[config.mk]
export PLATFORM = asap7
export DESIGN_NAME = cordic_side_delay
export DESIGN_NICKNAME = d
export VERILOG_FILES = /design/src/rtl/cordic_side_delay.sv
export SDC_FILE = /design/constraint.sdc
export NUM_CORES = 1
export LEC_CHECK = 0
export BUFFER_PORTS_ARGS = -buffer_cell BUFx2_ASAP7_75t_R
export CORE_MARGIN = 1
export CORE_UTILIZATION = 48
export CORNER = BC
export DETAILED_ROUTE_END_ITERATION = 16
export HOLD_SLACK_MARGIN = 8.0
export PLACE_DENSITY_LB_ADDON = 0.15
export SLEW_MARGIN = 20
export SYNTH_ARGS = -nofsm -noshare
export SYNTH_HDL_FRONTEND = slang
export SYNTH_SLANG_ARGS = --single-unit
[constraint.sdc]
# times in ps, capacitances in fF
create_clock -name clk -period 430 [get_ports clk]
set_input_delay 21.5 -clock clk [delete_from_list [all_inputs] [get_ports clk]]
set_output_delay 21.5 -clock clk [all_outputs]
set_load 1 [all_outputs]
[src/rtl/cordic_side_delay.sv]
// cordic_side_delay
//
// Delay line that carries side-channel data (packed quadrant/angle index plus
// NCH residual words) alongside the CORDIC rotation pipeline, so that it
// reaches the output combiner aligned with the rotated X/Y. Each of the DEPTH
// stages holds a valid bit, an index and NCH data words. The whole pipe
// advances together under `en`. `flush` clears every valid bit, and an
// occupancy counter tracks how many valid beats are in flight.
//
// Ports
//   clk        rising-edge clock
//   reset      asynchronous, active-high reset (clears all stages)
//   en         advance enable; 0 holds every register (stall)
//   flush      synchronous clear of all valid bits; wins over en
//   in_valid   input beat valid
//   in_idx     index accompanying the input beat
//   in_data    NCH packed channels, channel c at [c*DATA_W +: DATA_W]
//   out_valid  valid bit of the last stage
//   out_idx    index of the last stage
//   out_data   data of the last stage
//   occupancy  number of valid beats held in stages 0..DEPTH-1
//   busy       occupancy != 0 (registered)
module cordic_side_delay #(
  parameter int DEPTH        = 5,
  parameter int IDX_W        = 11,
  parameter int DATA_W       = 16,
  parameter int NCH          = 2,
  parameter int ZERO_INVALID = 0,
  parameter int OCC_W        = $clog2(DEPTH + 1)
) (
  input  logic                  clk,
  input  logic                  reset,
  input  logic                  en,
  input  logic                  flush,
  input  logic                  in_valid,
  input  logic [IDX_W-1:0]      in_idx,
  input  logic [NCH*DATA_W-1:0] in_data,
  output logic                  out_valid,
  output logic [IDX_W-1:0]      out_idx,
  output logic [NCH*DATA_W-1:0] out_data,
  output logic [OCC_W-1:0]      occupancy,
  output logic                  busy
);

  localparam int W = NCH * DATA_W;
  localparam bit ZERO_EN = (ZERO_INVALID != 0);

  logic [DEPTH-1:0] v_q, v_d;
  logic [IDX_W-1:0] idx_q  [DEPTH];
  logic [IDX_W-1:0] idx_d  [DEPTH];
  logic [W-1:0]     data_q [DEPTH];
  logic [W-1:0]     data_d [DEPTH];
  logic [OCC_W-1:0] occ_q, occ_d;
  logic             busy_q, busy_d;

  // Next-state for the stage registers and occupancy: flush > shift > hold.
  always_comb begin
    v_d    = v_q;
    idx_d  = idx_q;
    data_d = data_q;
    occ_d  = occ_q;
    if (flush) begin
      v_d   = '0;
      occ_d = '0;
      for (int s = 0; s < DEPTH; s++) begin
        // Without zeroing, payloads simply keep their stale contents.
        idx_d[s]  = ZERO_EN ? '0 : idx_q[s];
        data_d[s] = ZERO_EN ? '0 : data_q[s];
      end
    end else if (en) begin
      v_d[0]    = in_valid;
      idx_d[0]  = (ZERO_EN && !in_valid) ? '0 : in_idx;
      data_d[0] = (ZERO_EN && !in_valid) ? '0 : in_data;
      for (int s = 1; s < DEPTH; s++) begin
        v_d[s]    = v_q[s-1];
        idx_d[s]  = (ZERO_EN && !v_q[s-1]) ? '0 : idx_q[s-1];
        data_d[s] = (ZERO_EN && !v_q[s-1]) ? '0 : data_q[s-1];
      end
      // One beat may enter and one leave per edge, so the count stays within 0..DEPTH.
      occ_d = occ_q + OCC_W'(in_valid) - OCC_W'(v_q[DEPTH-1]);
    end else begin
      v_d    = v_q;
      idx_d  = idx_q;
      data_d = data_q;
      occ_d  = occ_q;
    end
    busy_d = (occ_d != '0);
  end

  // State registers with asynchronous clear.
  always_ff @(posedge clk or posedge reset) begin
    if (reset) begin
      v_q    <= '0;
      occ_q  <= '0;
      busy_q <= 1'b0;
      for (int s = 0; s < DEPTH; s++) begin
        idx_q[s]  <= '0;
        data_q[s] <= '0;
      end
    end else begin
      v_q    <= v_d;
      idx_q  <= idx_d;
      data_q <= data_d;
      occ_q  <= occ_d;
      busy_q <= busy_d;
    end
  end

  assign out_valid = v_q[DEPTH-1];
  assign out_idx   = idx_q[DEPTH-1];
  assign out_data  = data_q[DEPTH-1];
  assign occupancy = occ_q;
  assign busy      = busy_q;

endmodule
==> flow_summary_export.csv <==
group,metric,value,unit
setup_path,slowest_delay,51,ps
floorplan,core,293,µm²
power,pwr_density_cell,11100,mW/mm²
synth,synth_flop_cell,"DFFASRHQNx1",
grt,overflow,0,
synth,async_flop_share,100,%
setup_path,r2r-start,"v_q[4]$_DFFE_PP0P_",
clock_tree,postCtsSetupBuffers,0,
synth,yosys.cell_types.count,23,
outcome,violations,"slew limit",
placement,hpwl,1370,µm
detailed_routing,avgRoutedWirePerCell,1.72,µm
setup_path,reg2reg_depth,8,
setup_path,cpMostUsedCell,"BUFx2",
floorplan,die_h,19.3,µm
clock_tree,clk_pin_slew,12,ps
clock_tree,cts_inserted_buffers,25,
detailed_routing,routed_wirelength,2460,µm
synth,synth_top_area_share,59.1,%
power,ir_worst_vdd,3.39,mV
setup_path,r2r_setup_slack,215,ps
layout,final_common_cell,"BUFx2",
synth,ys_seq_area_share,59.1,%
layout,drive_gt1_share,30.9,%
layout,finalNetCount,1341,
clock_tree,cts_tree,"built",
setup_path,crit_chain,"BUFx2 -> BUFx2 -> BUFx2 -> INVx3 -> NAND2x2 -> BUFx24 -> NAND2x1 -> OA21x2 -> BUFx2",
power,power,0.00196,W
setup_path,start_kind,"primary input",
setup_path,critPathTopFamily,"buffers and inverters",
setup_path,cp_max_fo,96,
setup_path,crit_buf_inv,6,
clock_tree,clk_latency,70,ps
floorplan,die-area,372,µm²
floorplan,initial_core_util,49.0,%
synth,yosysTopAreaCell,"DFFASRHQNx1",
setup_path,critPathKind,"primary input to register",
setup_path,r2r-end,"busy$_DFF_PP0_",
placement,dp_slack,189,ps
sta,min_period_over_period,59.6,%
floorplan,die_width,19.3,µm
setup_path,required,485,ps
layout,seq_area,84.9,µm²
detailed_routing,drt_iter0_drc,296,
power,switching_share,28.1,%
synth,syn_inst,853,
detailed_routing,final_antenna_net_count,0,
sta,min_period,256,ps
grt,track_usage,8.31,%
detailed_routing,vias_per_cell,6.40,
synth,netlist_area,144,µm²
power,power_leakage,86.5,nW
layout,multi_input_area,46.9,µm²
layout,antenna_cells,0,
synth,syn_avg_cell_area,0.168,µm²
outcome,status,"finished with violations",
power,p_switching,0.000551,W
layout,area_growth,22.5,%
sta,fin_worst_skew,3.81,ps
hold_path,whs_path_depth,6,
sta,drv_slew,68,
setup_path,crit_arrival,312,ps
power,p_seq_share,51.8,%
run,cap_violations,0,
sta,rsz0062_at_grt,"false",
layout,fill_cells,1545,
clock_tree,cts.sinks,224,
placement,io_buffer_count,95,
setup_path,slowest_stage,"NAND2x2",
power,p_clk_share,29.3,%
synth,synth_area_leaders,"DFFASRHQNx1 (59%), AOI21x1 (14%), AND3x1 (11%)",
sta,hold_ws,12.0,ps
synth,ys_ff_latch,224,
floorplan,num_io_pins,96,
sta,worstMarginPinSlew,368,ps
clock_tree,root_buffer,"BUFx4",
hold_path,worstHoldStart,"in_idx[9]",
detailed_routing,drc,0,
power,comb_power_share,19.0,%
sta,maxSlewHeadroom,-15.1,%
grt,grt_max_degree,179,
hold_path,hp-class,"primary input to register",
setup_path,critPathCaptureType,"register",
hold_path,holdPathEnd,"idx_q[53]$_DFFE_PP0P_",
synth,yosysWarnings,1,
sta,setup-tns-final,0,ps
clock_tree,htreeDepth,1,
grt,grt_pass1_wl,4180,µm
clock_tree,ctsResizeCount,0,
sta,hold_viol,0,
layout,final_util,60.1,%
power,p_int,0.00141,W
layout,layout_common_cells,"BUFx2 (300), DFFASRHQNx1 (224), TIEHIx1 (224), AND3x1 (174), AOI21x1 (173)",
sta,layout_setup_ws,174,ps
sta,fmax,3900,MHz
detailed_routing,dr_total_vias,9168,
clock_tree,clock_path_buffers,3,
sta,setup_violations,0,
placement,gp_congestion,0.512,
grt,grt_pass1_vias,8802,
floorplan,num_rows,63,
detailed_routing,first_pass_iters,4,
==> worst max path at each step <==
| stage | start | end | slack (ps) | cells past startpoint |
|---|---|---|---|---|
| floorplan | reset | busy$_DFF_PP0_ | 200 | 1 |
| global placement | flush | out_idx[3]$_DFFE_PP0P_ | 191 | 6 |
| detailed placement | flush | out_idx[7]$_DFFE_PP0P_ | 189 | 6 |
| CTS | v_q[4]$_DFFE_PP0P_ | busy$_DFF_PP0_ | 215 | 8 |
| global route | flush | data_q[155]$_DFFE_PP0P_ | 191 | 9 |
| finish | flush | data_q[155]$_DFFE_PP0P_ | 174 | 9 |
==> synthesized netlist by cell type, types with 2 or more instances <==
cell type    count
DFFASRHQNx1    224
AND3x1         174
AOI21x1        173
BUFx2           78
INVx1           53
NAND2x1         49
OA21x2          45
BUFx3           21
BUFx6f          11
AND2x2           6
OA211x2          6
XNOR2x2          2
==> sequential cells by signal (all words and copies together) (netlist names) <==
name / flops
out_idx: 11
out_data: 32
data_q: 128
occupancy: 3
busy: 1
v_q: 5
idx_q: 44
==> through the flow <==
stage / instance area, µm² / instances
2_1_floorplan: 153 / 1076
3_3_place_gp: 156 / 1198
3_5_place_dp: 156 / 1198
4_1_cts: 176 / 1431
5_1_grt: 176 / 1432
6_report: 176 / 1432
==> cell type report <==
type,count,area share [%]
flip-flops and latches,224,48.2
multi-input cells,463,26.7
repair buffers,300,12.9
tie cells,224,5.57
clock buffers,40,3.13
well taps,126,2.09
inverters,54,1.38
clock inverters,1,0.0414
==> tightest hold or removal path, delay by kind of cell <==
family,cells,cell delay (ps)
buffers and inverters,5,59
AO/OA/AOI/OAI,1,15
==> cells by family after synthesis <==
family	share of synthesized area (%)
xor+xnor	0.345
compound gates	18.0
buf+inv	8.19
fa+ha+maj	0.142
other cells	0.0305
simple gates	14.2
flops	59.1
==> power by group through the flow <==
stage	clock network, W	registers, W	logic (W)
after global placement	0	0.00103	0.000316
after detailed placement	0	0.00103	0.000320
after CTS	0.000581	0.00102	0.000370
final	0.000574	0.00101	0.000371
after global routing	0.000607	0.00102	0.000393
after floorplan	0	0.00102	0.000294
==> what timing repair did <==
item,CTS,global route
hold buffers,192,1
endpoints found under the hold margin,180,1
endpoints found under the setup margin,0,0
==> layer usage <==
layer  global-route usage [%]  vias up  wire, µm
M7                          0        -         0
M6                          0        0         0
M5                       1.88        0        86
M4                       2.06       83       186
M3                       17.3      388      1240
M2                       19.6     5232       946
M1                          -     3465         -
No activity file was read; power rests on OpenSTA's default activity.
